<file path="config.mk">
export PLATFORM = asap7
export DESIGN_NAME = counter_scheduler
export DESIGN_NICKNAME = d
export VERILOG_FILES = /design/src/rtl/counter_scheduler.sv
export SDC_FILE = /design/constraint.sdc
export NUM_CORES = 1
export LEC_CHECK = 0
export BUFFER_PORTS_ARGS = -buffer_cell BUFx4_ASAP7_75t_R
export CELL_PAD_IN_SITES_DETAIL_PLACEMENT = 1
export CELL_PAD_IN_SITES_GLOBAL_PLACEMENT = 2
export CORE_UTILIZATION = 25
export CORNER = WC
export CTS_CLUSTER_DIAMETER = 20
export DETAILED_ROUTE_END_ITERATION = 8
export PLACE_DENSITY_LB_ADDON = 0.2
export RECOVER_POWER = 25
export SLEW_MARGIN = 15
export SYNTH_ARGS = -nofsm -noshare
export SYNTH_HDL_FRONTEND = slang
export SYNTH_SLANG_ARGS = --single-unit
</file>
<file path="constraint.sdc">
# times in ps, capacitances in fF
create_clock -name clock -period 490 [get_ports clock]
set_clock_uncertainty 5 [all_clocks]
set_input_delay 49 -clock clock [delete_from_list [all_inputs] [get_ports clock]]
set_output_delay 49 -clock clock [all_outputs]
set_load 10 [all_outputs]
</file>
<file path="src/rtl/counter_scheduler.sv">
// Round-robin owner of one shared counter: grant, clear, run to the latched
// target, then pulse done. All outputs are registered.
module counter_scheduler #(
  parameter int Size       = 5,
  parameter int Requesters = 4
) (
  input  logic                       clock,
  input  logic                       reset,
  input  logic [Requesters-1:0]      req,
  input  logic [Requesters*Size-1:0] len,
  output logic [Requesters-1:0]      grant,
  output logic [Requesters-1:0]      done,
  output logic                       busy,
  output logic                       ctr_reset,
  input  logic [Size-1:0]            ctr_count
);

  localparam int IW = (Requesters > 1) ? $clog2(Requesters) : 1;

  typedef enum logic [1:0] {
    IDLE,
    CLEAR,
    RUN,
    DONE
  } state_t;

  state_t                state;
  state_t                state_n;
  logic [IW-1:0]         owner;
  logic [IW-1:0]         owner_n;
  logic [IW-1:0]         last;
  logic [IW-1:0]         last_n;
  logic [IW-1:0]         pick;
  logic                  found;
  logic [Size-1:0]       target;
  logic [Size-1:0]       target_n;
  logic [Requesters-1:0] owner_oh;
  logic [Requesters-1:0] grant_n;
  logic [Requesters-1:0] done_n;

  // first requester after the previous owner, wrapping around
  always_comb begin : arb
    found = 1'b0;
    pick  = last;
    for (int k = 1; k <= Requesters; k++) begin
      if (!found && req[(int'(last) + k) % Requesters]) begin
        found = 1'b1;
        pick  = IW'((int'(last) + k) % Requesters);
      end
    end
  end

  always_comb begin : fsm
    state_n  = state;
    owner_n  = owner;
    last_n   = last;
    target_n = target;
    unique case (state)
      IDLE: begin
        if (found) begin
          owner_n  = pick;
          target_n = len[int'(pick)*Size +: Size];
          state_n  = CLEAR;
        end
      end
      CLEAR: begin
        if (!req[owner]) begin
          state_n = IDLE;
          last_n  = owner;
        end else begin
          state_n = RUN;
        end
      end
      RUN: begin
        if (!req[owner]) begin
          state_n = IDLE;
          last_n  = owner;
        end else if (ctr_count >= target) begin
          state_n = DONE;
        end
      end
      DONE: begin
        state_n = IDLE;
        last_n  = owner;
      end
      default: state_n = IDLE;
    endcase
    owner_oh = {{(Requesters-1){1'b0}}, 1'b1} << owner_n;
    grant_n  = (state_n != IDLE) ? owner_oh : '0;
    done_n   = (state_n == DONE) ? owner_oh : '0;
  end

  always_ff @(posedge clock or negedge reset) begin
    if (!reset) begin
      state     <= IDLE;
      owner     <= '0;
      last      <= IW'(Requesters - 1);
      target    <= '0;
      grant     <= '0;
      done      <= '0;
      busy      <= 1'b0;
      ctr_reset <= 1'b1;
    end else begin
      state     <= state_n;
      owner     <= owner_n;
      last      <= last_n;
      target    <= target_n;
      grant     <= grant_n;
      done      <= done_n;
      busy      <= (state_n != IDLE);
      ctr_reset <= (state_n != RUN);
    end
  end

endmodule
</file>
==> results of run 1 <==
-- metrics by stage --
step / total power [W] / worst slack [ps] / instances
CTS: 0.000246 / 54.2 / 251
finish: 0.000245 / 55.3 / 251
global route: 0.000255 / 32.2 / 251
detailed placement: 0.000222 / 56.7 / 243
global placement: 0.000220 / 70.3 / 243
floorplan: 0.000196 / 99.4 / 144
-- layer usage --
metal / wire [um] / part of all wire, % / global-route usage, %
M2: 163 / 41 / 9.72
M3: 176 / 44 / 8.79
M4: 33 / 8.3 / 1.98
M5: 23 / 5.8 / 2.10
M6: 0 / 0 / 0
M7: 0 / 0 / 0
-- cell type report --
| type | count | share of cell area (%) |
|---|---|---|
| multi-input cells | 79 | 34.6 |
| flip-flops and latches | 21 | 31.7 |
| repair buffers | 44 | 17.4 |
| well taps | 62 | 7.20 |
| inverters | 20 | 3.77 |
| tie cells | 21 | 3.66 |
| clock buffers | 4 | 1.68 |
-- cells by family (layout without fill, tap and decap cells) --
| family | after synthesis | in the layout | share of synthesized area [%] |
|---|---|---|---|
| flops | 21 | 21 | 44.6 |
| buf+inv | 23 | 68 | 6.53 |
| xor+xnor | 1 | 1 | 0.898 |
| simple gates | 36 | 36 | 18.8 |
| fa+ha+maj | 1 | 1 | 0.735 |
| compound gates | 41 | 41 | 28.2 |
| other cells | 1 | 21 | 0.245 |
-- worst paths after layout --
kind	from	end	slack, ps	cells past startpoint
max in group asynchronous	reset	target[2]	348	5
hold reg to reg	target[0]	target[0]	115	2
setup reg to reg	last[0]	done[3]	55	6
setup / recovery	last[0]	done[3]	55	6
min in group clock	len[5]	target[0]	50	3
hold / removal	reset	last[1]	21	4
-- power breakdown --
part	internal, W	switching [W]	total, W
Combinational	0.0000689	0.0000807	0.000150
Clock	0.0000116	0.0000124	0.0000240
Sequential	0.0000589	0.0000118	0.0000707
Total	0.000139	0.000105	0.000245
-- sequential cells by signal, summed over array words and instances (netlist names) --
register	flops
owner	2
last	2
grant	4
done	4
ctr_reset	1
state	2
target	5
busy	1
-- worst max-delay path: cells and delay by family, from the launching register on --
kind	cells	cell delay [ps]
flip-flops	1	122
buffers and inverters	1	32
AND/OR/NAND/NOR	2	71
AO/OA/AOI/OAI	3	186
-- cell usage after synthesis (all sizes together) --
master,count
DFFASRHQN,21
INV,20
AO21,11
OA211,10
AND3,9
AND2,8
AO221,6
AO22,6
NAND2,6
NOR2,6
OR2,5
BUF,3
AOI211,2
OAI21,2
AOI21,1
AOI221,1
MAJ,1
OA21,1
OA22,1
OR3,1
OR4,1
TIEHI,1
XOR2,1
-- what timing repair did --
action                                 CTS  global route
endpoints found under the hold margin   21             0
setup buffers                            0             0
hold buffers                             4             0
==> flow_summary.yaml, run 1 <==
drt:
  route.detailed.drc: 0
  wirelength_um: 396
  drt-vias-per-instance: 5.38
  drt.antenna.violating_nets: 0
  drt_iter0_markers: 10
  detail_route.wl_per_cell_um: 1.58
  drt-pass1-iter-count: 4
  detailroute.via_count: 1351
sta:
  layout_min_cycle_time_ps: 435
  setup_repair_after_global_routing_missed_its_margin: "false"
  report.final.slew_viol_count: 0
  max_clock_freq_mhz: 2300
  fin_worst_hold_slack_ps: 21.0
  setup_tns_ps: 0
  final-setup-viol-count: 0
  min_period_over_period_pct: 88.7
  final_hold_viol_count: 0
  maxSlewHeadroom_pct: 62.4
  worst_slew_pin_slew_ps: 120
clock_tree:
  ctsRootBufferMaster: "BUFx2"
  clock_pin_slew_reported_for_the_worst_setup_and_hold_paths_after_clock_tree_synthesis_ps: 61
  ctsResizeCount: 0
  cts_buf_count: 3
  clk_buf_depth: 2
  ctsHtreeMaxLevel: 1
  clock_tree_from_tritoncts: "done"
  cts_sinks: 21
  clock_latency_of_the_later_clocked_register_in_the_worst_skew_pair_ps: 72
synthesis:
  post_syn_instances: 124
  synth.largest_area_cell: "DFFASRHQNx1"
  post_synth.cell_area_avg_um2: 0.144
  synth-seq-area-share_pct: 44.6
  syn-cell-area_um2: 17.9
  number_of_warning_messages_in_the_yosys_log: 1
  yosysTopAreaCellShare_pct: 44.6
  synth.area.top_cells: "DFFASRHQNx1 45%, OA211x2 6.5%, AO221x2 5.4%, AO21x1 4.9%, AO22x1 4.4%"
  postSynthRegisterBits: 21
  yosys.cell_types.count: 29
global_route:
  globalRouteOverflowTotal: 0
  grt_use_total_pct: 4.60
  grt_pass1_vias: 1418
  pin_count_of_the_biggest_net_entering_global_routing: 19
  grt_first_pass_wirelength_um: 656
setup_path:
  crit_top_cell: "OAI21x1"
  timing_worst_setup_path_type: "reg -> reg"
  worstPathArrival_ps: 483
  crit_path_start_kind: "flop"
  setup.worst_path.end_class: "flop"
  crit_chain: "NAND2x1 > OA211x2 > OAI21x1 > OAI21x1 > INVx2 > AND3x2"
  worst_path_largest_cell_delay_ps: 122
  critical-path-slowest-cell: "DFFASRHQNx1"
  crit_path_max_fanout: 11
  cp.required_ps: 539
cells_and_area:
  mostFrequentLayoutCell: "BUFx4"
  area.sequential_um2: 7.96
  final.fill_count: 427
  number_of_antenna_repair_diodes: 0
  most-common-layout-cells: "40 x BUFx4, 21 x DFFASRHQNx1, 21 x TIEHIx1, 18 x INVx1"
  post_route_cells_drive_above_1_share_pct: 47.1
  fin_util_pct: 35.6
  nets: 221
  multi_input_area_um2: 8.69
  final_cell_area_um2: 25.1
  area_growth_syn_to_layout_pct: 40.7
place:
  place_hpwl_um: 335
  finalWeightedCongestion: 0.513
  placement.io_buffers: 40
  postPlaceCellArea_um2: 24.4
floorplan:
  die_y_um: 10.5
  initial_utilization_pct: 25.3
  ios: 41
  placementRows: 31
  die_width_um: 10.5
  design.core.area_um2: 70.5
  floorplan.die_area_um2: 109
job:
  max-cap-violations: 0
power_and_ir_drop:
  ir_worst_vdd_mv: 1.90
  power_leakage_nw: 246
  power_density_nw_per_um2: 9740
run_status:
  run_status: "finished clean"
worst_hold_path:
  min_path_type: "in -> async"
No activity file was read; power rests on OpenSTA's default activity.
==> inputs of run 2 (changes only) <==
--- a/config.mk
+++ b/config.mk
@@ -13,5 +13,5 @@
 export CTS_CLUSTER_DIAMETER = 20
 export DETAILED_ROUTE_END_ITERATION = 8
-export PLACE_DENSITY_LB_ADDON = 0.2
+export PLACE_DENSITY_LB_ADDON = 0.1
 export RECOVER_POWER = 25
 export SLEW_MARGIN = 15
--- a/constraint.sdc
+++ b/constraint.sdc
@@ -4,3 +4,3 @@
 set_input_delay 49 -clock clock [delete_from_list [all_inputs] [get_ports clock]]
 set_output_delay 49 -clock clock [all_outputs]
-set_load 10 [all_outputs]
+set_load 1 [all_outputs]
==> run 2 against run 1 <==
  * Die area unchanged
  * Sequential cell count unchanged
  * Global-route usage increased by 0.17 points
  * Total power decreased by 9.5%
  * Hold slack got worse by 1.3 ps
  * Register-to-register slack got worse by 5 ps
  * Sequential power about the same
  * Wire length increased by 3.5%
  * First-iteration DRC count increased by 120%
  * Largest cell class unchanged
  * Largest power group unchanged
==> flow_summary.yaml, run 2 (synthesized netlist as in run 1, its figures left out) <==
run_status:
  run_status: "finished clean"
cells_and_area:
  most-common-layout-cells: "40 x BUFx4, 21 x DFFASRHQNx1, 21 x TIEHIx1, 18 x INVx1"
  flip_flop_count_of_the_largest_register_all_copies_and_words_added: 5
  number_of_antenna_repair_diodes: 0
  nets: 221
  register_with_the_most_flip_flops: "target"
  area_growth_syn_to_layout_pct: 40.0
  mostFrequentLayoutCell: "BUFx4"
  final_cell_area_um2: 25.0
  post_route_cells_drive_above_1_share_pct: 47.1
  top_regs: "target: 5 flops, done: 4 flops, grant: 4 flops"
drt:
  detail_route.wirelength.m2_um: 170
  drt-pass1-iter-count: 3
  detailroute.via_count: 1365
  drt.antenna.violating_nets: 0
  drt_iter0_markers: 22
  wl_m3_um: 180
  detailroute.wirelength.m4_um: 28
  wirelength_um: 410
  drt-vias-per-instance: 5.44
  detail_route.wl_per_cell_um: 1.63
  route.detailed.drc: 0
clock_tree:
  cts_sinks: 21
  clock_pin_slew_reported_for_the_worst_setup_and_hold_paths_after_clock_tree_synthesis_ps: 63
  ctsHtreeMaxLevel: 1
  ctsRootBufferMaster: "BUFx2"
  clock_tree_from_tritoncts: "done"
  cts_buf_count: 3
  clock_latency_of_the_later_clocked_register_in_the_worst_skew_pair_ps: 73
  clk_buf_depth: 2
floorplan:
  die_width_um: 10.5
  placementRows: 31
  die_y_um: 10.5
  floorplan.die_area_um2: 109
  ios: 41
  initial_utilization_pct: 25.3
  design.core.area_um2: 70.5
sta:
  final-setup-viol-count: 0
  min_period_over_period_pct: 89.8
  final_critical_path_setup_slack_ps: 49.9
  layout_min_cycle_time_ps: 440
  report.final.slew_viol_count: 0
  max_clock_freq_mhz: 2270
  setup_tns_ps: 0
  final_hold_viol_count: 0
  setup_repair_after_global_routing_missed_its_margin: "false"
  maxSlewHeadroom_pct: 61.2
  worst_slew_pin_slew_ps: 124
power_and_ir_drop:
  cellInternalPower_w: 0.000133
  clkPwrFrac_pct: 8.8
  power.share.sequential_pct: 31.8
  power_density_nw_per_um2: 8850
  power_leakage_nw: 244
  ir_worst_vdd_mv: 1.54
  comb_power_share_pct: 59.4
  total_switching_power_w: 0.0000878
  switching_share_pct: 39.7
setup_path:
  cp.required_ps: 534
  worstPathArrival_ps: 484
  cp.buffers_inverters: 1
  worst_reg2reg_endpoint: "grant[3]"
  r2r-start: "last[0]"
  worst-r2r-cell-count: 6
  timing_worst_setup_path_type: "reg -> reg"
  crit_chain: "NAND2x1 > OA211x2 > OAI21x1 > OAI21x1 > INVx2 > AND3x2"
  critPathTopFamily: "compound AO/OA/AOI/OAI gates"
  critical-path-slowest-cell: "DFFASRHQNx1"
  crit_path_start_kind: "flop"
  setup.worst_path.end_class: "flop"
  setup.worst_path.start: "last[0]"
  r2r_setup_slack_ps: 50
  crit_top_cell: "OAI21x1"
  worst_path_largest_cell_delay_ps: 121
  crit_path_max_fanout: 11
global_route:
  grt_pass1_vias: 1388
  globalRouteOverflowTotal: 0
  pin_count_of_the_biggest_net_entering_global_routing: 19
  grt_use_total_pct: 4.77
  grt_first_pass_wirelength_um: 657
place:
  placement.io_buffers: 40
  place_hpwl_um: 340
  worst_slack_placed_ps: 55.2
  postPlaceCellArea_um2: 24.4
  finalWeightedCongestion: 0.513
job:
  max-cap-violations: 0
worst_hold_path:
  min_path_type: "in -> async"
==> run 2: cell types whose count changed in the layout (fill, tap and decap cells not counted), sizes merged <==
cell  change
BUF       -1
INV       +1
==> run 2: cell type report <==
class	count	area [um^2]
inverter	20	0.948
clock inverter	1	0.0875
timing repair buffer	44	4.37
sequential	21	7.96
tap	62	1.81
multi-input combinational	79	8.69
clock buffer	3	0.219
fill	423	45.5
tie	21	0.919
==> run 2: stage by stage <==
step | instances | hold slack (ps) | util (%) | power (W)
floorplan | 144 | 1.16 | - | 0.000178
global placement | 243 | 65.7 | 34.6 | 0.000203
detailed placement | 243 | 66.2 | 34.6 | 0.000204
CTS | 251 | 16.6 | 35.5 | 0.000225
global route | 251 | 16.9 | 35.5 | 0.000234
finish | 251 | 19.7 | 35.5 | 0.000221
==> run 2: what timing repair did <==
action                    4_1_cts  5_1_grt
hold buffers                    4        0
hold endpoints to repair       21        0
setup buffers                   0        0
gates resized for setup         0        0
==> run 2: worst max path at each step <==
stage                end  slack [ps]  depth (start not counted)
6_report        grant[3]          50                          6
3_5_place_dp    grant[3]          55                          6
4_1_cts         grant[3]          47                          6
5_1_grt         grant[3]          28                          6
2_1_floorplan  target[0]          99                          6
3_3_place_gp    grant[3]          66                          6
==> run 2: per-layer routing <==
layer / share of wire [%] / vias to the layer above / global-route usage, %
M2: 41 / 731 / 11.0
M4: 6.8 / 28 / 1.18
M5: 7.6 / 0 / 2.83
M7: 0 / - / 0
M1: - / 543 / -
M3: 44 / 63 / 8.56
M6: 0 / 0 / 0
==> run 2: power by group through the flow <==
stage	Sequential (W)	Combinational, W	Clock, W
floorplan	0.0000700	0.000108	0
global placement	0.0000718	0.000132	0
detailed placement	0.0000721	0.000132	0
CTS	0.0000709	0.000133	0.0000205
global route	0.0000720	0.000140	0.0000214
finish	0.0000704	0.000132	0.0000194
==> run 2: tightest hold or removal path: stages <==
cell	delay, ps
BUFx2	19
BUFx2	23
BUFx2	23
BUFx4	38
==> inputs of run 3 (changes only) <==
PLACE_DENSITY = 0.72   (was default)
PLACE_DENSITY_LB_ADDON = default   (was 0.1)
clock period = 560 ps   (was 490 ps; I/O delays follow)
==> run 3 against run 2 <==
  * Total power decreased by 13%
  * Non-clock buffer count decreased by 2
  * Die area unchanged
  * Combinational power decreased by 14%
  * Utilization decreased by 0.25 points
  * Count of clock-buffer cells in the layout unchanged
  * Setup slack improved by 75 ps
  * Register-to-register slack improved by 75 ps
  * Cell area decreased by 0.70%
  * First-iteration DRC count increased by 68%
  * Critical path depth unchanged
  * Sequential share of layout area increased by 0.22 points
  * Critical path type unchanged
  * Critical endpoint unchanged
  * Highest routed layer unchanged
==> flow_summary.yaml, run 3 (synthesized netlist as in run 1, its figures left out) <==
sta:
  setup_repair_after_global_routing_missed_its_margin: "false"
  layout_min_cycle_time_ps: 435
  max_clock_freq_mhz: 2300
  maxSlewHeadroom_pct: 54.9
  setup_tns_ps: 0
  worst_slew_pin_slew_ps: 144
  report.final.slew_viol_count: 0
  min_period_over_period_pct: 77.6
  final_hold_viol_count: 0
  final-setup-viol-count: 0
floorplan:
  die_y_um: 10.5
  placementRows: 31
  design.core.area_um2: 70.5
  die_width_um: 10.5
  initial_utilization_pct: 25.3
  ios: 41
  floorplan.die_area_um2: 109
clock_tree:
  clock_pin_slew_reported_for_the_worst_setup_and_hold_paths_after_clock_tree_synthesis_ps: 60
  cts_buf_count: 3
  ctsRootBufferMaster: "BUFx2"
  clock_tree_from_tritoncts: "done"
  clock_latency_of_the_later_clocked_register_in_the_worst_skew_pair_ps: 71
  cts_setup_buffers: 0
  cts_sinks: 21
  ctsHtreeMaxLevel: 1
  clk_buf_depth: 2
setup_path:
  setup.worst_path.end_class: "flop"
  critical-path-slowest-cell: "DFFASRHQNx1"
  timing_worst_setup_path_type: "reg -> reg"
  crit_chain: "NAND2x1 > OA211x2 > OAI21x1 > OAI21x1 > INVx2 > AND3x2"
  worstPathArrival_ps: 482
  cp.required_ps: 608
  crit_path_max_fanout: 11
  crit_path_start_kind: "flop"
  worst_path_largest_cell_delay_ps: 123
  crit_top_cell: "OAI21x1"
worst_hold_path:
  min_path_type: "in -> async"
cells_and_area:
  mostFrequentLayoutCell: "BUFx4"
  final_cell_area_um2: 24.8
  area.sequential_um2: 7.96
  register_with_the_most_flip_flops: "target"
  fin_util_pct: 35.2
  top_regs: "target: 5 flops, done: 4 flops, grant: 4 flops"
  most-common-layout-cells: "39 x BUFx4, 21 x DFFASRHQNx1, 21 x TIEHIx1, 18 x INVx1"
  post_route_cells_drive_above_1_share_pct: 46.5
  number_of_antenna_repair_diodes: 0
  final.fill_count: 438
  area_growth_syn_to_layout_pct: 39.0
  nets: 219
  final-instance-count-excl-fill: 249
  flip_flop_count_of_the_largest_register_all_copies_and_words_added: 5
  multi_input_area_um2: 8.69
place:
  placement.io_buffers: 40
  place_hpwl_um: 326
  numPlacedInstances: 243
  postPlaceCellArea_um2: 24.4
  finalWeightedCongestion: 0.528
power_and_ir_drop:
  finalPower_w: 0.000192
  power_density_nw_per_um2: 7750
  power_leakage_nw: 241
  ir_worst_vdd_mv: 1.76
run_status:
  run_status: "finished clean"
global_route:
  grt_use_total_pct: 4.44
  globalRouteOverflowTotal: 0
  grt_first_pass_wirelength_um: 652
  grt_pass1_vias: 1398
  pin_count_of_the_biggest_net_entering_global_routing: 22
drt:
  drt_iter0_markers: 37
  detailroute.via_count: 1341
  drt-vias-per-instance: 5.39
  route.detailed.drc: 0
  detail_route.wl_per_cell_um: 1.53
  wirelength_um: 380
  drt.antenna.violating_nets: 0
  drt-pass1-iter-count: 2
job:
  max-cap-violations: 0
==> run 3: cell count changes in the layout (fill, tap and decap cells not counted), sizes merged <==
cell,before,now
BUF,47,45
==> run 3: worst paths after layout <==
check	startpoint	end	slack (ps)	depth (start not counted)
max	last[0]	grant[3]	125	6
min	reset	grant[2]	35	3
max reg2reg	last[0]	grant[3]	125	6
min reg2reg	target[1]	target[1]	115	2
max in group asynchronous	reset	ctr_reset	435	3
min in group clock	len[6]	target[1]	52	3
==> run 3: cell type report <==
cell class              count  area share [%]
multi-input cells          79            35.0
flip-flops and latches     21            32.1
repair buffers             42            16.9
well taps                  62            7.28
inverters                  20            3.82
tie cells                  21            3.70
clock buffers               3           0.881
clock inverters             1           0.352
==> run 3: timing repair <==
| action | in CTS | in global routing |
|---|---|---|
| gates resized for setup | 0 | 0 |
| hold buffers | 1 | 1 |
| hold endpoints to repair | 21 | 11 |
==> run 3: power breakdown <==
| group | internal, W | switching, W |
|---|---|---|
| clock network | 0.00000510 | 0.0000111 |
| logic | 0.0000598 | 0.0000541 |
| registers | 0.0000515 | 0.0000105 |
| total | 0.000116 | 0.0000757 |
==> run 3: metal layers <==
| metal | vias to the layer above | wire length, um | GRT usage [%] |
|---|---|---|---|
| M4 | 6 | 31 | 2.13 |
| M3 | 57 | 173 | 8.79 |
| M7 | - | 0 | 0 |
| M2 | 739 | 165 | 9.55 |
| M1 | 539 | - | - |
| M5 | 0 | 9 | 1.22 |
| M6 | 0 | 0 | 0 |
==> run 3: through the flow <==
step | hold slack [ps] | setup WS, ps
finish | 35.1 | 125
detailed placement | 71.4 | 128
CTS | 0.951 | 124
global placement | 71.9 | 136
floorplan | 8.16 | 169
global route | 35.2 | 100
==> run 3: worst max-delay path: cells and delay by family (launching register included) <==
family,cells,cell delay [ps]
buffers and inverters,1,30
and+or+nand+nor,2,71
DFF,1,123
AOI/OAI and AO/OA,3,184
